This design was run with a modified .lib file in place of the original IHP SG13G2 PDK's. Gate delays, capacitances and power were changed (see the excerpt below), so these are not the results of the original IHP SG13G2. The PDK's .lef, .gds and wire RC files are unchanged.

`src/rtl/minmax_pkg.sv`:
```
// Shared selection types and mode constants for sel_minmax and its users.
// MIN offers the smallest key, MAX offers the largest.
package minmax_pkg;
    localparam bit MIN = 1'b1;
    localparam bit MAX = 1'b0;
    localparam int DATA_W = 8;

    typedef logic [DATA_W:0] key_t;
endpackage

```
`src/rtl/sel_minmax.sv`:
```
// Combinational min/max selector over IN keys.
// Returns the winning key plus a one-hot winner mask; the lowest index wins ties.
module sel_minmax
    import minmax_pkg::*;
#(
    parameter int DATA = 9,
    parameter int IN = 8,
    parameter bit MINMAX = MIN,
    parameter bit ACT = 1'b1
) (
    input  logic [IN-1:0][DATA-1:0] in,
    output logic [DATA-1:0]         out,
    output logic [IN-1:0]           out_vec
);
    logic [DATA-1:0] best;
    logic [IN-1:0]   hot;
    logic            better;

    always_comb begin
        best = in[0];
        hot = '0;
        hot[0] = 1'b1;
        better = 1'b0;
        for (int i = 1; i < IN; i++) begin
            // Strict compare keeps the earlier index on equal keys.
            better = (MINMAX == MIN) ? (in[i] < best) : (in[i] > best);
            if (better) begin
                best = in[i];
                hot = '0;
                hot[i] = 1'b1;
            end
        end
        out = best;
        out_vec = ACT ? hot : ~hot;
    end
endmodule

```
`src/rtl/minmax_queue.sv`:
```
// Priority buffer that always offers its min (or max) stored entry.
// Define MINMAX_Q_BYPASS_EN to pass a value straight through when empty.
module minmax_queue
    import minmax_pkg::*;
#(
    parameter bit MINMAX_ = MIN,
    parameter int DEPTH = 8,
    parameter int DATA = 8,
    localparam int CNT = $clog2(DEPTH + 1)
) (
    input  logic            clk,
    input  logic            reset,
    input  logic            flush,
    input  logic            in_valid,
    output logic            in_ready,
    input  logic [DATA-1:0] in_data,
    output logic            out_valid,
    input  logic            out_ready,
    output logic [DATA-1:0] out_data,
    output logic [CNT-1:0]  cnt,
    output logic            full,
    output logic            empty
);
    logic [DEPTH-1:0]           valid_q;
    logic [DATA-1:0]            data_q [DEPTH];
    logic [CNT-1:0]             cnt_q;
    logic [DEPTH-1:0][DATA:0]   keys;
    logic [DATA:0]              win_key;
    logic [DEPTH-1:0]           win_vec;
    logic [DEPTH-1:0]           free_vec;
    logic                       stored;
    logic                       byp;
    logic                       push;
    logic                       pop;

    // Invalid slots carry the losing top bit, so they never win.
    always_comb begin
        for (int i = 0; i < DEPTH; i++) begin
            keys[i] = (MINMAX_ == MIN) ? {~valid_q[i], data_q[i]}
                                       : {valid_q[i], data_q[i]};
        end
    end

    sel_minmax #(
        .DATA(DATA + 1),
        .IN(DEPTH),
        .MINMAX(MINMAX_),
        .ACT(1'b1)
    ) u_sel (
        .in(keys),
        .out(win_key),
        .out_vec(win_vec)
    );

    always_comb begin
        free_vec = '0;
        for (int i = DEPTH - 1; i >= 0; i--) begin
            if (!valid_q[i]) begin
                free_vec = '0;
                free_vec[i] = 1'b1;
            end
        end
    end

    assign stored = |valid_q;
    assign full = (cnt_q == CNT'(DEPTH));
    assign empty = (cnt_q == '0);
    assign in_ready = ~full;
    assign cnt = cnt_q;

`ifdef MINMAX_Q_BYPASS_EN
    assign byp = empty & in_valid & out_ready & ~flush;
`else
    assign byp = 1'b0;
`endif

    assign push = in_valid & ~full & ~byp;
    assign pop = stored & out_ready;
    assign out_valid = stored | byp;

    always_comb begin
        out_data = '0;
        if (byp) begin
            out_data = in_data;
        end else if (stored) begin
            out_data = win_key[DATA-1:0];
        end
    end

    always_ff @(posedge clk) begin
        if (reset || flush) begin
            valid_q <= '0;
            cnt_q <= '0;
        end else begin
            valid_q <= (valid_q & ~(pop ? win_vec : '0))
                     | (push ? free_vec : '0);
            if (push && !pop) begin
                cnt_q <= cnt_q + CNT'(1);
            end else if (pop && !push) begin
                cnt_q <= cnt_q - CNT'(1);
            end
        end
    end

    always_ff @(posedge clk) begin
        for (int i = 0; i < DEPTH; i++) begin
            if (push && free_vec[i]) begin
                data_q[i] <= in_data;
            end
        end
    end
endmodule

```
`config.mk`:
```
export PLATFORM = ihp-sg13g2
export DESIGN_NAME = minmax_queue
export DESIGN_NICKNAME = d
export VERILOG_FILES = /design/src/rtl/minmax_pkg.sv /design/src/rtl/sel_minmax.sv /design/src/rtl/minmax_queue.sv
export SDC_FILE = /design/constraint.sdc
export NUM_CORES = 1
export LEC_CHECK = 0
export BUFFER_PORTS_ARGS = -buffer_cell sg13g2_buf_2
export CORE_MARGIN = 20
export CORE_UTILIZATION = 40
export DETAILED_ROUTE_END_ITERATION = 8
export GPL_TIMING_DRIVEN = 1
export LIB_FILES = /design/modified/sg13g2_stdcell_typ_1p20V_25C.lib
export PLACE_DENSITY = 0.59
export SYNTH_ARGS = -nofsm -noshare
export SYNTH_HDL_FRONTEND = slang
export SYNTH_SLANG_ARGS = --single-unit
```
`constraint.sdc`:
```
create_clock -name clk -period 3.9 [get_ports clk]
set_input_delay 0 -clock clk [delete_from_list [all_inputs] [get_ports clk]]
set_output_delay 0 -clock clk [all_outputs]
set_load 0.1 [all_outputs]
```
`ihp-sg13g2_excerpts/config.mk`:
```
# Excerpt of ihp-sg13g2/config.mk
# The design's config.mk overrides what is set with ?=.
export DONT_USE_CELLS += \
sg13g2_lgcp_1 \
sg13g2_sighold \
sg13g2_slgcp_1 \
sg13g2_dfrbp_2
export IO_PLACER_V ?= Metal2
export IO_PLACER_H ?= Metal3
export CORE_MARGIN ?= 17.5
export PLACE_DENSITY ?= 0.65
export MIN_ROUTING_LAYER    ?= Metal2
export MAX_ROUTING_LAYER    ?= Metal5
```
`ihp-sg13g2_excerpts/tech.lef`:
```
# Excerpt of ihp-sg13g2/lef/sg13g2_tech.lef
LAYER Metal2
  TYPE ROUTING ;
  DIRECTION VERTICAL ;
  PITCH 0.48 ;
  WIDTH 0.20 ;
END Metal2
LAYER Metal3
  TYPE ROUTING ;
  DIRECTION HORIZONTAL ;
  PITCH 0.42 ;
  WIDTH 0.20 ;
END Metal3
LAYER Metal4
  TYPE ROUTING ;
  DIRECTION VERTICAL ;
  PITCH 0.48 ;
  WIDTH 0.20 ;
END Metal4
LAYER Metal5
  TYPE ROUTING ;
  DIRECTION HORIZONTAL ;
  PITCH 0.42 ;
  WIDTH 0.20 ;
END Metal5
# Excerpt of ihp-sg13g2/lef/sg13g2_stdcell.lef
SITE CoreSite
  CLASS CORE ;
  SIZE 0.48 BY 3.78 ;
END CoreSite
```
`ihp-sg13g2_excerpts/setRC.tcl`:
```
# Excerpt of ihp-sg13g2/setRC.tcl
# kohm/um and pF/um, for estimates until the routed wires are extracted.
set_layer_rc -layer Metal2 -resistance 2.53519E-03 -capacitance 1.69121E-04
set_layer_rc -layer Metal3 -resistance 1.54329E-03 -capacitance 1.82832E-04
set_layer_rc -layer Metal4 -resistance 6.31424E-04 -capacitance 1.66454E-04
set_layer_rc -layer Metal5 -resistance 6.84051E-04 -capacitance 8.57431E-05
set_wire_rc -signal -resistance 2.07259E-03 -capacitance 1.73072E-04
set_wire_rc -clock -resistance 2.48603E-03 -capacitance 1.44812E-04
```
`ihp-sg13g2_excerpts/modified/cells.lib`:
```
/* modified .lib (not the original values) */
/* An excerpt, not the whole library; the values are the modified ones that the flow read. Cells:
   for some kinds of gate, the type with the most instances after synthesis (run 1). It also covers
   part of the worst setup path after synthesis (run 1). Delay tables are given for some arcs of
   that path, cut to the rows and columns near its slews and loads. Of an arc's conditions, only
   those that set its delay on the path are kept. The other tables are samples, cut to their first
   index points. Everything else is left out. */
/* /design/modified/sg13g2_stdcell_typ_1p20V_25C.lib (modified) */
library (sg13g2_stdcell_typ_1p20V_25C) {
  delay_model : table_lookup;
  capacitive_load_unit (1,pf);
  leakage_power_unit : "1pW";
  time_unit : "1ns";
  voltage_unit : "1V";
  nom_voltage : 1.2;
  power_lut_template (POWER_7x7ds1) {
    variable_1 : input_transition_time;
    variable_2 : total_output_net_capacitance;
  }
  lu_table_template (TIMING_DELAY_7x7ds1) {
    variable_1 : input_net_transition;
    variable_2 : total_output_net_capacitance;
  }
  power_lut_template (passive_POWER_7x1ds1) {
    variable_1 : input_transition_time;
  }
  cell (sg13g2_a21oi_1) {
    area : 9.072;
    cell_leakage_power : 74.41;
    pin (Y) {
      direction : "output";
      function : "!((A1*A2)+B1)";
    }
    pin (A1) {
      direction : "input";
      capacitance : 0.00244128;
    }
    pin (A2) {
      direction : "input";
      capacitance : 0.00247009;
    }
    pin (B1) {
      direction : "input";
      capacitance : 0.00233141;
    }
  }
  cell (sg13g2_a221oi_1) {
    area : 14.5152;
    pin (Y) {
      direction : "output";
      function : "!((A1*A2)+(B1*B2)+C1)";
      timing () {
        related_pin : "A2";
        timing_sense : negative_unate;
        timing_type : combinational;
        when : "(A1 * !B1 * !B2 * !C1)";
        cell_fall (TIMING_DELAY_7x7ds1) {
          index_1 ("0.0186, 0.0966");
          index_2 ("0.001, 0.0234");
          values ( \
            "0.0513384, 0.144443", \
            "0.0822059, 0.179175" \
          );
        }
      }
    }
    pin (A1) {
      direction : "input";
      capacitance : 0.00240291;
    }
    pin (A2) {
      direction : "input";
      capacitance : 0.002432;
    }
    pin (B1) {
      direction : "input";
      capacitance : 0.00236887;
    }
    pin (B2) {
      direction : "input";
      capacitance : 0.00244668;
    }
    pin (C1) {
      direction : "input";
      capacitance : 0.00231328;
    }
  }
  cell (sg13g2_and2_1) {
    area : 9.072;
    cell_leakage_power : 136.234;
    pin (X) {
      direction : "output";
      function : "(A*B)";
      timing () {
        related_pin : "A";
        timing_sense : positive_unate;
        timing_type : combinational;
        cell_rise (TIMING_DELAY_7x7ds1) {
          index_1 ("0.0186, 0.0966");
          index_2 ("0.001, 0.0234");
          values ( \
            "0.0629826, 0.128328", \
            "0.0935628, 0.159833" \
          );
        }
      }
    }
    pin (A) {
      direction : "input";
      capacitance : 0.00216118;
    }
    pin (B) {
      direction : "input";
      capacitance : 0.0021557;
    }
  }
  cell (sg13g2_buf_1) {
    area : 7.2576;
    cell_leakage_power : 59.5712;
    pin (X) {
      direction : "output";
      function : "A";
    }
    pin (A) {
      direction : "input";
      capacitance : 0.00230866;
    }
  }
  cell (sg13g2_buf_4) {
    area : 14.5152;
    pin (X) {
      direction : "output";
      function : "A";
      timing () {
        related_pin : "A";
        timing_sense : positive_unate;
        timing_type : combinational;
        cell_fall (TIMING_DELAY_7x7ds1) {
          index_1 ("0.0186, 0.0966");
          index_2 ("0.001, 0.0936");
          values ( \
            "0.0487068, 0.0987839", \
            "0.0778792, 0.128743" \
          );
        }
      }
    }
    pin (A) {
      direction : "input";
      capacitance : 0.00377619;
    }
  }
  cell (sg13g2_dfrbpq_1) {
    area : 48.9888;
    cell_leakage_power : 393.097;
    pin (Q) {
      direction : "output";
      function : "IQ";
      timing () {
        related_pin : "CLK";
        timing_sense : non_unate;
        timing_type : rising_edge;
        cell_rise (TIMING_DELAY_7x7ds1) {
          index_1 ("0.0186, 0.0966, 0.174");
          index_2 ("0.001, 0.0234");
          values ( \
            "0.164128, 0.232634", \
            "0.203577, 0.272687", \
            "0.23053, 0.299513" \
          );
        }
      }
    }
    pin (CLK) {
      direction : "input";
      capacitance : 0.00274198;
      internal_power () {
        rise_power (passive_POWER_7x1ds1) {
          index_1 ("0.0186, 0.0966");
          values ( \
            "0.0131457, 0.012686" \
          );
        }
      }
    }
    pin (D) {
      direction : "input";
      capacitance : 0.00140542;
    }
    pin (RESET_B) {
      direction : "input";
      capacitance : 0.00503579;
    }
    ff (IQ,IQN) {
      clear : "RESET_B'";
      clocked_on : "CLK";
      next_state : "D";
    }
  }
  cell (sg13g2_inv_1) {
    area : 5.4432;
    cell_leakage_power : 46.6224;
    pin (Y) {
      direction : "output";
      function : "!(A)";
    }
    pin (A) {
      direction : "input";
      capacitance : 0.00278143;
    }
  }
  cell (sg13g2_inv_2) {
    area : 7.2576;
    pin (Y) {
      direction : "output";
      function : "!(A)";
      timing () {
        related_pin : "A";
        timing_sense : negative_unate;
        timing_type : combinational;
        cell_fall (TIMING_DELAY_7x7ds1) {
          index_1 ("0.0186, 0.0966");
          index_2 ("0.001, 0.0468, 0.078");
          values ( \
            "0.0160916, 0.0666502, 0.0987251", \
            "0.0318228, 0.109042, 0.144187" \
          );
        }
      }
    }
    pin (A) {
      direction : "input";
      capacitance : 0.00550463;
    }
  }
  cell (sg13g2_mux2_1) {
    area : 18.144;
    cell_leakage_power : 137.95;
    pin (X) {
      direction : "output";
      function : "(!S*A0)+(S*A1)";
      timing () {
        related_pin : "S";
        timing_sense : negative_unate;
        timing_type : combinational;
        when : "(A0 * !A1)";
        cell_rise (TIMING_DELAY_7x7ds1) {
          index_1 ("0.0186, 0.0966");
          index_2 ("0.001, 0.0234, 0.039");
          values ( \
            "0.124807, 0.199588, 0.246766", \
            "0.160772, 0.235666, 0.282858" \
          );
        }
      }
      internal_power () {
        related_pin : "S";
        rise_power (POWER_7x7ds1) {
          index_1 ("0.0186, 0.0966");
          index_2 ("0.001, 0.0234, 0.039");
          values ( \
            "0.00971214, 0.0101194, 0.0101488", \
            "0.00961441, 0.010001, 0.0100635" \
          );
        }
      }
    }
    pin (A0) {
      direction : "input";
      capacitance : 0.00241908;
    }
    pin (A1) {
      direction : "input";
      capacitance : 0.00250961;
    }
    pin (S) {
      direction : "input";
      capacitance : 0.00439377;
    }
  }
  cell (sg13g2_nand2_1) {
    area : 7.2576;
    cell_leakage_power : 73.9335;
    pin (Y) {
      direction : "output";
      function : "!(A*B)";
    }
    pin (A) {
      direction : "input";
      capacitance : 0.00282821;
    }
    pin (B) {
      direction : "input";
      capacitance : 0.00291856;
    }
  }
  cell (sg13g2_nand2_2) {
    area : 10.8864;
    pin (Y) {
      direction : "output";
      function : "!(A*B)";
      timing () {
        related_pin : "B";
        timing_sense : negative_unate;
        timing_type : combinational;
        cell_rise (TIMING_DELAY_7x7ds1) {
          index_1 ("0.0186, 0.0966");
          index_2 ("0.001, 0.0468, 0.078");
          values ( \
            "0.0196902, 0.0722598, 0.107027", \
            "0.0390182, 0.106803, 0.142632" \
          );
        }
      }
    }
    pin (A) {
      direction : "input";
      capacitance : 0.00547979;
    }
    pin (B) {
      direction : "input";
      capacitance : 0.00559887;
    }
  }
  cell (sg13g2_nor2_1) {
    area : 7.2576;
    cell_leakage_power : 75.4604;
    pin (Y) {
      direction : "output";
      function : "!(A+B)";
    }
    pin (A) {
      direction : "input";
      capacitance : 0.00316231;
    }
    pin (B) {
      direction : "input";
      capacitance : 0.00303582;
    }
  }
  cell (sg13g2_nor2_2) {
    area : 10.8864;
    pin (Y) {
      direction : "output";
      function : "!(A+B)";
      timing () {
        related_pin : "B";
        timing_sense : negative_unate;
        timing_type : combinational;
        cell_fall (TIMING_DELAY_7x7ds1) {
          index_1 ("0.174, 0.3294");
          index_2 ("0.001, 0.0234, 0.039");
          values ( \
            "0.0505251, 0.117379, 0.147164", \
            "0.0630011, 0.156368, 0.196087" \
          );
        }
      }
    }
    pin (A) {
      direction : "input";
      capacitance : 0.00603545;
    }
    pin (B) {
      direction : "input";
      capacitance : 0.00582849;
    }
  }
  cell (sg13g2_o21ai_1) {
    area : 9.072;
    cell_leakage_power : 91.1808;
    pin (Y) {
      direction : "output";
      function : "!((A1+A2)*B1)";
      timing () {
        related_pin : "A1";
        timing_sense : negative_unate;
        timing_type : combinational;
        cell_rise (TIMING_DELAY_7x7ds1) {
          index_1 ("0.0186, 0.0966");
          index_2 ("0.0648, 0.108");
          values ( \
            "0.426735, 0.676003", \
            "0.454403, 0.703481" \
          );
        }
      }
      internal_power () {
        related_pin : "B1";
        rise_power (POWER_7x7ds1) {
          index_1 ("0.0186, 0.0966, 0.174");
          index_2 ("0.001, 0.0234");
          values ( \
            "0.00238207, 0.00310443", \
            "0.00216635, 0.00277245", \
            "0.00237491, 0.00256898" \
          );
        }
      }
    }
    pin (A1) {
      direction : "input";
      capacitance : 0.00337155;
    }
    pin (A2) {
      direction : "input";
      capacitance : 0.0033406;
    }
    pin (B1) {
      direction : "input";
      capacitance : 0.00320963;
    }
  }
  cell (sg13g2_or2_1) {
    area : 9.072;
    cell_leakage_power : 104.554;
    pin (X) {
      direction : "output";
      function : "(A+B)";
      timing () {
        related_pin : "A";
        timing_sense : positive_unate;
        timing_type : combinational;
        cell_rise (TIMING_DELAY_7x7ds1) {
          index_1 ("0.0186, 0.0966, 0.174");
          index_2 ("0.001, 0.0234, 0.039");
          values ( \
            "0.0462207, 0.10032, 0.135935", \
            "0.0766949, 0.131223, 0.166881", \
            "0.0963475, 0.151588, 0.187213" \
          );
        }
      }
    }
    pin (A) {
      direction : "input";
      capacitance : 0.00219719;
    }
    pin (B) {
      direction : "input";
      capacitance : 0.00204444;
    }
  }
  cell (sg13g2_tiehi) {
    area : 7.2576;
    cell_leakage_power : 52.2595;
    pin (L_HI) {
      direction : "output";
      function : "1";
    }
  }
  cell (sg13g2_xnor2_1) {
    area : 14.5152;
    cell_leakage_power : 142.18;
    pin (Y) {
      direction : "output";
      function : "!(A^B)";
      timing () {
        related_pin : "A";
        timing_sense : non_unate;
        timing_type : combinational;
        cell_rise (TIMING_DELAY_7x7ds1) {
          index_1 ("0.0186, 0.0966, 0.174");
          index_2 ("0.001, 0.0234");
          values ( \
            "0.0451488, 0.154724", \
            "0.0680084, 0.181424", \
            "0.0822092, 0.204485" \
          );
        }
      }
    }
    pin (A) {
      direction : "input";
      capacitance : 0.00455365;
    }
    pin (B) {
      direction : "input";
      capacitance : 0.00412153;
    }
  }
}
```
The following results are with the modified .lib, not the original.
# Cells and area after synthesis (run 1), for the excerpt's cell types

Instances and area:

| library cell     | count | area (um^2) |
|---|---|---|
| o21ai_1          | 97    | 880.0 |
| nand2_1          | 95    | 689.5 |
| mux2_1           | 77    | 1397.1 |
| dfrbpq_1         | 76    | 3723.1 |
| inv_1            | 69    | 375.6 |
| nor2_1           | 53    | 384.7 |
| buf_1            | 39    | 283.0 |
| a21oi_1          | 36    | 326.6 |
| a221oi_1         | 26    | 377.4 |
| and2_1           | 14    | 127.0 |
| buf_4            | 12    | 174.2 |
| or2_1            | 12    | 108.9 |
| xnor2_1          | 4     | 58.1 |
| nand2_2          | 2     | 21.8 |
| nor2_2           | 1     | 10.9 |
| inv_2            | 1     | 7.3 |
| tiehi            | 1     | 7.3 |
| other types (22) | 188   | 2121.7 |
| all cells        | 803   | 11073.9 |

# Worst setup path after synthesis (run 1), arc by arc

Ideal clock, no wire load.

Kind: register to output
Clock arrival at the launching flip-flop: 0.0000 ns

Arcs:

| library cell      | pins   | edge in and out | slew at the input (ns) | fanout | load capacitance (pF) | arc delay (ns) | arrival at the output (ns) |
|---|---|---|---|---|---|---|---|
| dfrbpq_1          | CLK->Q | rise->rise      | 0.0000                 | 4      | 0.0142                | 0.1951         | 0.1951 |
| inv_2             | A->Y   | rise->fall      | 0.0714                 | 6      | 0.0177                | 0.0518         | 0.2469 |
| o21ai_1           | A2->Y  | fall->rise      | 0.0387                 | 2      | 0.0052                | 0.0808         | 0.3276 |
| nand3_1           | B->Y   | rise->fall      | 0.0759                 | 3      | 0.0090                | 0.0981         | 0.4258 |
| a221oi_1          | A2->Y  | fall->rise      | 0.0812                 | 1      | 0.0039                | 0.1574         | 0.5831 |
| buf_4             | A->X   | rise->rise      | 0.1112                 | 8      | 0.0301                | 0.1111         | 0.6942 |
| mux2_2            | S->X   | rise->fall      | 0.0390                 | 4      | 0.0096                | 0.1981         | 0.8923 |
| a221oi_1          | A2->Y  | fall->rise      | 0.0506                 | 3      | 0.0073                | 0.1742         | 1.0665 |
| a22oi_1           | B1->Y  | rise->fall      | 0.1488                 | 1      | 0.0036                | 0.0829         | 1.1494 |
| buf_4             | A->X   | fall->fall      | 0.0661                 | 9      | 0.0338                | 0.0844         | 1.2338 |
| mux2_1            | S->X   | fall->rise      | 0.0324                 | 2      | 0.0050                | 0.1446         | 1.3783 |
| a221oi_1          | A2->Y  | rise->fall      | 0.0446                 | 1      | 0.0024                | 0.0675         | 1.4459 |
| [... 12 more ...] | n/a    | n/a             | n/a                    | n/a    | n/a                   | n/a            | n/a |
| buf_4             | A->X   | rise->rise      | 0.0656                 | 7      | 0.0293                | 0.0931         | 2.8093 |
| mux2_2            | S->X   | rise->fall      | 0.0371                 | 1      | 0.0086                | 0.1954         | 3.0046 |
| buf_8             | A->X   | fall->fall      | 0.0490                 | 5      | 0.0138                | 0.0640         | 3.0686 |
| a221oi_1          | A2->Y  | fall->rise      | 0.0171                 | 2      | 0.0054                | 0.1465         | 3.2151 |
| nand3_1           | A->Y   | rise->fall      | 0.1281                 | 3      | 0.0101                | 0.1113         | 3.3264 |
| nand2_2           | B->Y   | fall->rise      | 0.0965                 | 3      | 0.0128                | 0.0564         | 3.3828 |
| buf_4             | A->X   | rise->rise      | 0.0425                 | 10     | 0.0374                | 0.0885         | 3.4713 |
| mux2_1            | S->X   | rise->fall      | 0.0424                 | 2      | 0.0044                | 0.1715         | 3.6428 |
| nand3b_1          | A_N->Y | fall->fall      | 0.0429                 | 1      | 0.0024                | 0.0757         | 3.7185 |
| a221oi_1          | A2->Y  | fall->rise      | 0.0416                 | 3      | 0.0130                | 0.2186         | 3.9371 |
| nor2_2            | B->Y   | rise->fall      | 0.2142                 | 5      | 0.0164                | 0.1044         | 4.0415 |
| o21ai_1           | A1->Y  | fall->rise      | 0.0734                 | 1      | 0.1000                | 0.6492         | 4.6906 |

Data arrival time: 4.6906 ns
Data required time: 3.9000 ns
Path slack: -0.7906 ns

The following results are with the modified .lib, not the original.
==> results of run 1 <==
-- power groups by stage --
stage          clock [µW]  sequential, µW  combinational, µW
2_1_floorplan           0            1310                590
3_3_place_gp            0            1300                869
3_5_place_dp            0            1310                872
4_1_cts              1030            1300                946
5_1_grt              1060            1300               1090
6_report             1020            1300                995
-- sequential cells by signal, summed over array words and instances, names as in the netlist --
name	cells
data_q	64
valid_q	8
cnt	4
-- placed cells by master (no fill, tap or decap), drive strengths merged --
| cell type | n |
|---|---|
| a21oi | 40 |
| nand4 | 9 |
| and3 | 8 |
| buf | 332 |
| nand2 | 97 |
| mux2 | 82 |
| nand2b | 20 |
| o21ai | 97 |
| and4 | 2 |
| or3 | 3 |
| or4 | 2 |
| dlygate4sd3 | 7 |
| xnor2 | 4 |
| tiehi | 76 |
| inv | 74 |
| nor3 | 20 |
| dfrbpq | 76 |
| nor2b | 16 |
| nor2 | 54 |
| a21o | 15 |
| nand3 | 24 |
| nand3b | 5 |
| or2 | 12 |
| a221oi | 26 |
| a22oi | 31 |
| and2 | 14 |
| nor4 | 9 |
| xor2 | 2 |
-- final timing paths --
check / startpoint / endpoint / slack, ns / cells after the start
setup / recovery: data_q[0][14] / out_data[3] / -0.79 / 40
hold / removal: in_data[0] / data_q[1][0] / 0.007 / 3
setup reg to reg: data_q[0][14] / valid_q[0] / -0.64 / 40
hold reg to reg: cnt[3] / cnt[3] / 0.34 / 2
-- Yosys cell counts, types with 2 or more instances --
| cell | instances |
|---|---|
| nand3_1 | 24 |
| a21o_1 | 15 |
| xor2_1 | 2 |
| buf_8 | 4 |
| a22oi_1 | 31 |
| buf_2 | 9 |
| nand2b_1 | 19 |
| nand3b_1 | 5 |
| o21ai_1 | 97 |
| mux2_2 | 5 |
| xnor2_1 | 4 |
| nor2b_1 | 16 |
| nor3_2 | 3 |
| a221oi_1 | 26 |
| nand4_1 | 9 |
| nand2_2 | 2 |
| or4_1 | 2 |
| inv_1 | 69 |
| and4_1 | 2 |
| nand2_1 | 95 |
| and2_1 | 14 |
| mux2_1 | 77 |
| a21oi_1 | 36 |
| nor4_1 | 7 |
| or3_1 | 3 |
| buf_1 | 39 |
| and3_1 | 7 |
| nor2_1 | 53 |
| nor4_2 | 2 |
| a21oi_2 | 4 |
| nor3_1 | 17 |
| buf_4 | 12 |
| dfrbpq_1 | 76 |
| or2_1 | 12 |
-- final cells by class --
type                    instances  area share (%)
clock buffers                  28            5.64
clock inverters                 4           0.148
inverters                      70            2.60
multi-input cells             592            43.7
flip-flops and latches         76            25.4
tie cells                      76            3.75
repair buffers                311            18.8
-- worst register-to-register path, delay by kind of cell (launching register included) --
| kind | cells | stage delay, ns |
|---|---|---|
| flip-flops | 1 | 0.19 |
| multiplexers | 6 | 1.08 |
| AO/OA/AOI/OAI | 10 | 1.11 |
| buffers and inverters | 13 | 1.06 |
| AND/OR/NAND/NOR | 11 | 0.98 |
-- repair_timing --
item / 4_1_cts / 5_1_grt
hold buffers: 7 / 0
setup endpoints to repair: 16 / 16
resized for setup: 22 / 24
endpoints found under the hold margin: 14 / 0
setup buffers: 44 / 28
pin swaps: 28 / 38
-- routing by layer --
layer	GRT usage, %	vias up	wire length [µm]
Metal1	-	3470	-
Metal2	21.1	2895	14100
Metal3	13.0	193	11000
Metal4	0.274	0	1190
Metal5	0	-	0
-- cells by family (layout without fill, tap and decap cells) --
group | Yosys count | count (layout) | share of synthesized area [%]
simple gates | 295 | 295 | 23.2
compound gates | 209 | 209 | 19.6
buf+inv | 134 | 413 | 9.18
mux | 82 | 82 | 13.5
flops | 76 | 76 | 33.6
xor+xnor | 6 | 6 | 0.786
other cells | 1 | 76 | 0.0655
-- metrics by stage --
stage	total power (µW)	setup TNS, ns	cell area [µm²]
6_report	3310	-10.38	14700
5_1_grt	3450	-14.70	14700
4_1_cts	3270	-9.21	14400
3_5_place_dp	2180	-7.24	12900
3_3_place_gp	2170	-6.56	12900
2_1_floorplan	1900	-6.52	11600
==> out/results.ini, run 1 <==
[outcome]
status=complete, but fails checks
violations=max-fanout violations, negative setup slack

[critical_path]
required_ns=3.90
cp_top_family=compound AO/OA/AOI/OAI gates
arrival_ns=4.69
cp-start-kind=register
cp.buffers_inverters=13
cp-end-kind=primary output
slowest_stage=mux2_2
path_max_fanout=6
path_common_cell=buf_2
path_class=reg2out
cpPeakStageDelay_ns=0.20

[floorplan]
die-area_um2=42600
well_tap_count=0
die_h_um=206
rows=43
placeableCoreArea_um2=27000
die_w_um=206
io_pins=29
start_util_pct=41.0

[min_path]
hold_path_class=in2reg

[yosys]
synth_area_leader_cell=dfrbpq_1
syn_inst=803
synth_area_um2=11100
ys_top_cells_by_area=dfrbpq_1 (34%), mux2_1 (13%), o21ai_1 (7.9%), nand2_1 (6.2%), nor2_1 (3.5%)
synth_top_area_share_pct=33.6
ys_types=39
ys.flop_type=dfrbpq_1
yosys_warnings=1
synth_seq_cells=76
synth_seq_area_share_pct=33.6
avgSynthCellArea_um2=13.8

[finish]
area_growth_pct=32.8
antennaDiodeCount=0
drive_gt1_share_pct=11.2
seqCellArea_um2=3730
final_cells=1157
fin_util_pct=54.5
multi_input_comb_area_um2=6420
n_fill_cell=1581
layout.nets=1157

[power_and_ir_drop]
swShare_pct=23.7
p_leak_uw=0.718
ir_drop_mv=6.40
power_density_nw_per_um2=225
p_sw_uw=784
clkPwrFrac_pct=30.7
pwr-share-comb_pct=30.1
seqPwrFrac_pct=39.2
p_int_uw=2530

[timing]
final_max_slew_viol_count=0
worst_slack_ns=-0.790
fin_crit_sh_pct=120
max_freq_mhz=213
fin_skew_ns=0.00722
hold_viol_final=0
period_minus_slack_ns=4.69
drv_fanout=1
final-setup-viol-count=16
rsz0062_at_grt=true
worst_pin_slew_ns=0.426
timing.hold.ws_ns=0.00704
slew_headroom_pct=83.0

[grt]
grt_start_max_net_pins=17
grt_usage_pct=8.34
grt_pass1_vias=6330
grt_pass1_wl_mm=40.6
antenna_found_initial=0
grt_overflow=0

[detailed_routing]
ant_nets=0
drt_iter0_drc=399
drt_pass1_iterations=4
wl_per_cell_um=22.8
drcViolationCount=0
vias_per_cell=5.67
routed_wl_mm=26.3
num_vias=6558

[placed_design]
dpl.cell_count=1051
post-place-ws_ns=-0.583
numPortBuffers=28
gp_congestion=0.489
dpl.hpwl_mm=19.8

[clock_tree]
cts_buffers=17
insertion_delay_ns=0.23
cts_sinks=76
clk_pin_slew_ns=0.02
htreeDepth=4
cts.path.max_buffers=2
tritoncts=done
clockRootBuffer=buf_8

[job]
maxCapViolCount=0

Power figures use the tool's default switching activity.
==> run 2, diff against run 1 <==
--- a/config.mk
+++ b/config.mk
@@ -12,6 +12,7 @@
 export GPL_TIMING_DRIVEN = 1
 export LIB_FILES = /design/modified/sg13g2_stdcell_typ_1p20V_25C.lib
 export PLACE_DENSITY = 0.59
+export SETUP_SLACK_MARGIN = 0.3
 export SYNTH_ARGS = -nofsm -noshare
 export SYNTH_HDL_FRONTEND = slang
 export SYNTH_SLANG_ARGS = --single-unit
The following results are with the modified .lib, not the original.
==> out/results.ini, run 2 (synthesis results as in run 1) <==
[outcome]
status=complete, but fails checks
violations=max-fanout violations, negative setup slack

[finish]
area_growth_pct=31.0
fin_util_pct=53.8
drive_gt1_share_pct=10.6
layout.nets=1147
largest_reg_flops=64
antennaDiodeCount=0
top_register=data_q
final_cells=1147
final_common_cell=buf_1
final_cell_mix=buf_1 (239), o21ai_1 (97), nand2_1 (94), mux2_1 (77), tiehi (76)

[timing]
max_freq_mhz=213
slew_headroom_pct=81.8
worst_pin_slew_ns=0.456
worst_slack_ns=-0.787
timing.hold.ws_ns=0.00240
final-setup-viol-count=16
fin_skew_ns=0.00391
rsz0062_at_grt=true
drv_fanout=1
setup_tns_ns=-10.83
period_minus_slack_ns=4.69
hold_viol_final=0
final_max_slew_viol_count=0
fin_crit_sh_pct=120

[critical_path]
cp-start-kind=register
r2r-end=valid_q[0]
crit_path_start=data_q[0][14]
arrival_ns=4.69
path_max_fanout=7
r2r_cells=40
required_ns=3.90
path_common_cell=buf_2
path_class=reg2out
r2r_start=data_q[0][14]
reg2reg_slack_ns=-0.69
slowest_stage=dfrbpq_2
cpPeakStageDelay_ns=0.20
cp-endpoint=out_data[0]
cp-end-kind=primary output

[clock_tree]
cts_buffers=17
insertion_delay_ns=0.23
cts_sinks=76
clk_pin_slew_ns=0.02
clockRootBuffer=buf_8
cts.path.max_buffers=2
htreeDepth=4
tritoncts=done

[detailed_routing]
drt_iter0_drc=340
drcViolationCount=0
wl_per_cell_um=22.3
routed_wl_mm=25.6
num_vias=6481
drt_pass1_iterations=4
ant_nets=0
vias_per_cell=5.65

[grt]
antenna_found_initial=0
gr-max-usage-layer=Metal2
grt_pass1_wl_mm=39.7
grt_start_max_net_pins=17
use_metal3_pct=12.9
grt_usage_pct=8.14
grt_pass1_vias=6309
metal2_usage_pct=20.5
metal4_usage_pct=0
grt_overflow=0

[power_and_ir_drop]
ir_drop_mv=10.5
power_density_nw_per_um2=224
p_leak_uw=0.728

[placed_design]
dpl.hpwl_mm=19.4
gp_congestion=0.495
dpl.cell_count=1055
post-place-ws_ns=-0.562
numPortBuffers=28

[floorplan]
die_w_um=206
start_util_pct=41.0
placeableCoreArea_um2=27000
well_tap_count=0
die_h_um=206
rows=43
die-area_um2=42600
io_pins=29

[min_path]
hold_path_class=in2reg

[job]
maxCapViolCount=0

## run 2: cell types whose count changed in the layout (fill, tap and decap cells not counted)
| cell | previous run | this run |
|---|---|---|
| buf_2 | 49 | 51 |
| buf_4 | 1 | 0 |
| and3_2 | 2 | 1 |
| nor2_2 | 4 | 1 |
| buf_8 | 20 | 16 |
| buf_1 | 245 | 239 |
| and3_1 | 6 | 7 |
| buf_16 | 17 | 16 |
| nor2_1 | 50 | 53 |
## run 2: timing repair
item / CTS / global route
hold buffers: 7 / 0
setup buffers: 33 / 20
setup endpoints to repair: 16 / 16
pin swaps: 28 / 27
hold endpoints to repair: 18 / 0
resized for setup: 24 / 9
## run 2: final cells by class
class	instances	area [µm²]
Clock buffer	28	829
Clock inverter	4	21.8
Fill cell	1583	12500
Inverter	70	383
Multi-Input combinational cell	592	6410
Sequential cell	76	3730
Tie cell	76	552
Timing Repair Buffer	301	2590
## run 2: per-layer routing
layer	vias up	routed length, µm
Metal1	3457	-
Metal2	2909	14100
Metal3	115	10900
Metal4	0	614
Metal5	-	0
## run 2: worst min path at each step
stage / startpoint / slack [ns] / depth (start not counted) / endpoint
after CTS: in_data[0] / 0.0004 / 3 / data_q[1][0]
final: in_data[0] / 0.002 / 3 / data_q[1][0]
after global placement: out_ready / 0.17 / 2 / valid_q[7]
after floorplan: out_ready / 0.08 / 1 / valid_q[7]
after detailed placement: out_ready / 0.16 / 2 / valid_q[7]
after global routing: in_data[0] / 0.002 / 3 / data_q[1][0]
## run 2: per-stage QoR
| stage | power [µW] | cell area (µm²) |
|---|---|---|
| floorplan | 1900 | 11600 |
| global placement | 2170 | 13000 |
| detailed placement | 2170 | 13000 |
| CTS | 3220 | 14300 |
| global route | 3390 | 14500 |
| finish | 3250 | 14500 |
## run 2: worst max-delay path: cells and delay by family (launching register included)
kind | cells | cell delay [ns]
AOI/OAI and AO/OA | 13 | 1.54
buffers and inverters | 12 | 1.05
muxes | 5 | 0.91
and+or+nand+nor | 9 | 0.78
DFF | 1 | 0.20
## run 2: power breakdown
part	internal (µW)	total [µW]	switching, µW
registers	1280	1300	18.1
clock network	716	1000	286
logic	495	947	451
total	2490	3250	756
==> run 3, diff against run 2 <==
--- a/config.mk
+++ b/config.mk
@@ -11,8 +11,9 @@
 export DETAILED_ROUTE_END_ITERATION = 8
 export GPL_TIMING_DRIVEN = 1
 export LIB_FILES = /design/modified/sg13g2_stdcell_typ_1p20V_25C.lib
-export PLACE_DENSITY = 0.59
+export PLACE_DENSITY_LB_ADDON = 0.25
 export SETUP_SLACK_MARGIN = 0.3
 export SYNTH_ARGS = -nofsm -noshare
 export SYNTH_HDL_FRONTEND = slang
+export SYNTH_HIERARCHICAL = 1
 export SYNTH_SLANG_ARGS = --single-unit
The following results are with the modified .lib, not the original.
==> out/results.ini, run 3 <==
[critical_path]
arrival_ns=4.48
cp-start-kind=register
cp-end-kind=primary output
cpPeakStageDelay_ns=0.24
path_class=reg2out
reg2reg_slack_ns=-0.53
required_ns=3.90
path_max_fanout=7
slowest_stage=mux2_2

[placed_design]
post-place-ws_ns=-0.435
dpl.hpwl_mm=20.5
numPortBuffers=28
gp_congestion=0.483

[finish]
largest_reg_flops=64
antennaDiodeCount=0
area_growth_pct=30.5
top_register=data_q
final_common_cell=buf_1
drive_gt1_share_pct=12.4
final_cell_mix=buf_1 (238), mux2_1 (111), tiehi (76), inv_1 (75), dfrbpq_1 (72)
layout.nets=1182

[clock_tree]
cts_buffers=17
insertion_delay_ns=0.23
clockRootBuffer=buf_8
htreeDepth=4
clk_pin_slew_ns=0.02
cts_sinks=76
cts.path.max_buffers=2
tritoncts=done

[grt]
grt_usage_pct=7.88
grt_pass1_vias=6756
grt_pass1_wl_mm=41.7
antenna_found_initial=0
grt_overflow=0
grt_start_max_net_pins=17

[timing]
final_max_slew_viol_count=0
fin_crit_sh_pct=115
hold_viol_final=0
worst_slack_ns=-0.580
worst_pin_slew_ns=0.327
setup_tns_ns=-7.84
fin_skew_ns=0.00472
max_freq_mhz=223
slew_headroom_pct=86.9
drv_fanout=1
final-setup-viol-count=15
rsz0062_at_grt=true
period_minus_slack_ns=4.48

[detailed_routing]
drt_iter0_drc=371
drt_pass1_iterations=4
wl_per_cell_um=22.5
num_vias=6949
drcViolationCount=0
vias_per_cell=5.88
ant_nets=0
routed_wl_mm=26.6

[power_and_ir_drop]
p_leak_uw=0.757
power_density_nw_per_um2=270
ir_drop_mv=6.32

[floorplan]
start_util_pct=41.4
io_pins=29
die_h_um=211
placeableCoreArea_um2=28400
rows=44
die-area_um2=44700
well_tap_count=0
die_w_um=211

[yosys]
yosys_warnings=4
synth_area_um2=11800
avgSynthCellArea_um2=14.3
syn_inst=820

[job]
maxCapViolCount=0

[outcome]
status=complete, but fails checks
violations=max-fanout violations, negative setup slack

[min_path]
hold_path_class=in2reg

-- run 3: metal layers --
layer	part of all wire [%]	wire length, µm	global-route usage, %
Metal2	53	14100	19.5
Metal3	44	11600	12.7
Metal4	3.4	891	0.0297
Metal5	0.026	7	0
-- run 3: repair_timing --
action / in CTS / in global routing
setup buffers: 25 / 32
gates resized for setup: 17 / 25
hold buffers: 4 / 0
pin swaps: 27 / 51
endpoints found under the hold margin: 7 / 0
endpoints found under the setup margin: 15 / 16
-- run 3: area by class of cell --
| cell class | instances | area, µm² |
|---|---|---|
| tie cells | 76 | 552 |
| clock inverters | 4 | 21.8 |
| repair buffers | 301 | 2560 |
| clock buffers | 27 | 822 |
| inverters | 74 | 426 |
| multi-input cells | 623 | 7230 |
| fillers | 1690 | 13100 |
| flip-flops and latches | 76 | 3730 |
-- run 3: worst paths after layout --
check | to | start | cells past startpoint
hold reg to reg | cnt[3] | cnt[3] | 2
hold / removal | data_q[1][8] | in_data[0] | 2
setup / recovery | out_data[1] | valid_q[0] | 37
setup reg to reg | valid_q[0] | valid_q[0] | 38
-- run 3: stage by stage --
step / cell area, µm² / total power (µW) / util [%] / hold slack [ns] / cells
final: 15300 / 4150 / 54.0 / 0.0185 / 1181
after global routing: 15300 / 4350 / 54.0 / 0.0134 / 1181
after CTS: 15000 / 4030 / 52.8 / 0.0105 / 1149
after detailed placement: 13800 / 2920 / 48.6 / 0.207 / 1089
after global placement: 13800 / 2900 / 48.6 / 0.205 / 1089
after floorplan: 12400 / 2550 / - / 0.109 / 895
-- run 3: worst max-delay path: cells and delay by family (launching register included) --
kind / cells / cell delay, ns
DFF: 1 / 0.20
and+or+nand+nor: 9 / 0.87
AOI/OAI and AO/OA: 12 / 1.52
muxes: 5 / 0.89
buffers and inverters: 11 / 0.76
-- run 3: power by group --
| part | switching, µW | internal (µW) |
|---|---|---|
| Sequential | 15.2 | 1310 |
| Clock | 290 | 713 |
| Combinational | 824 | 992 |
| Total | 1130 | 3020 |
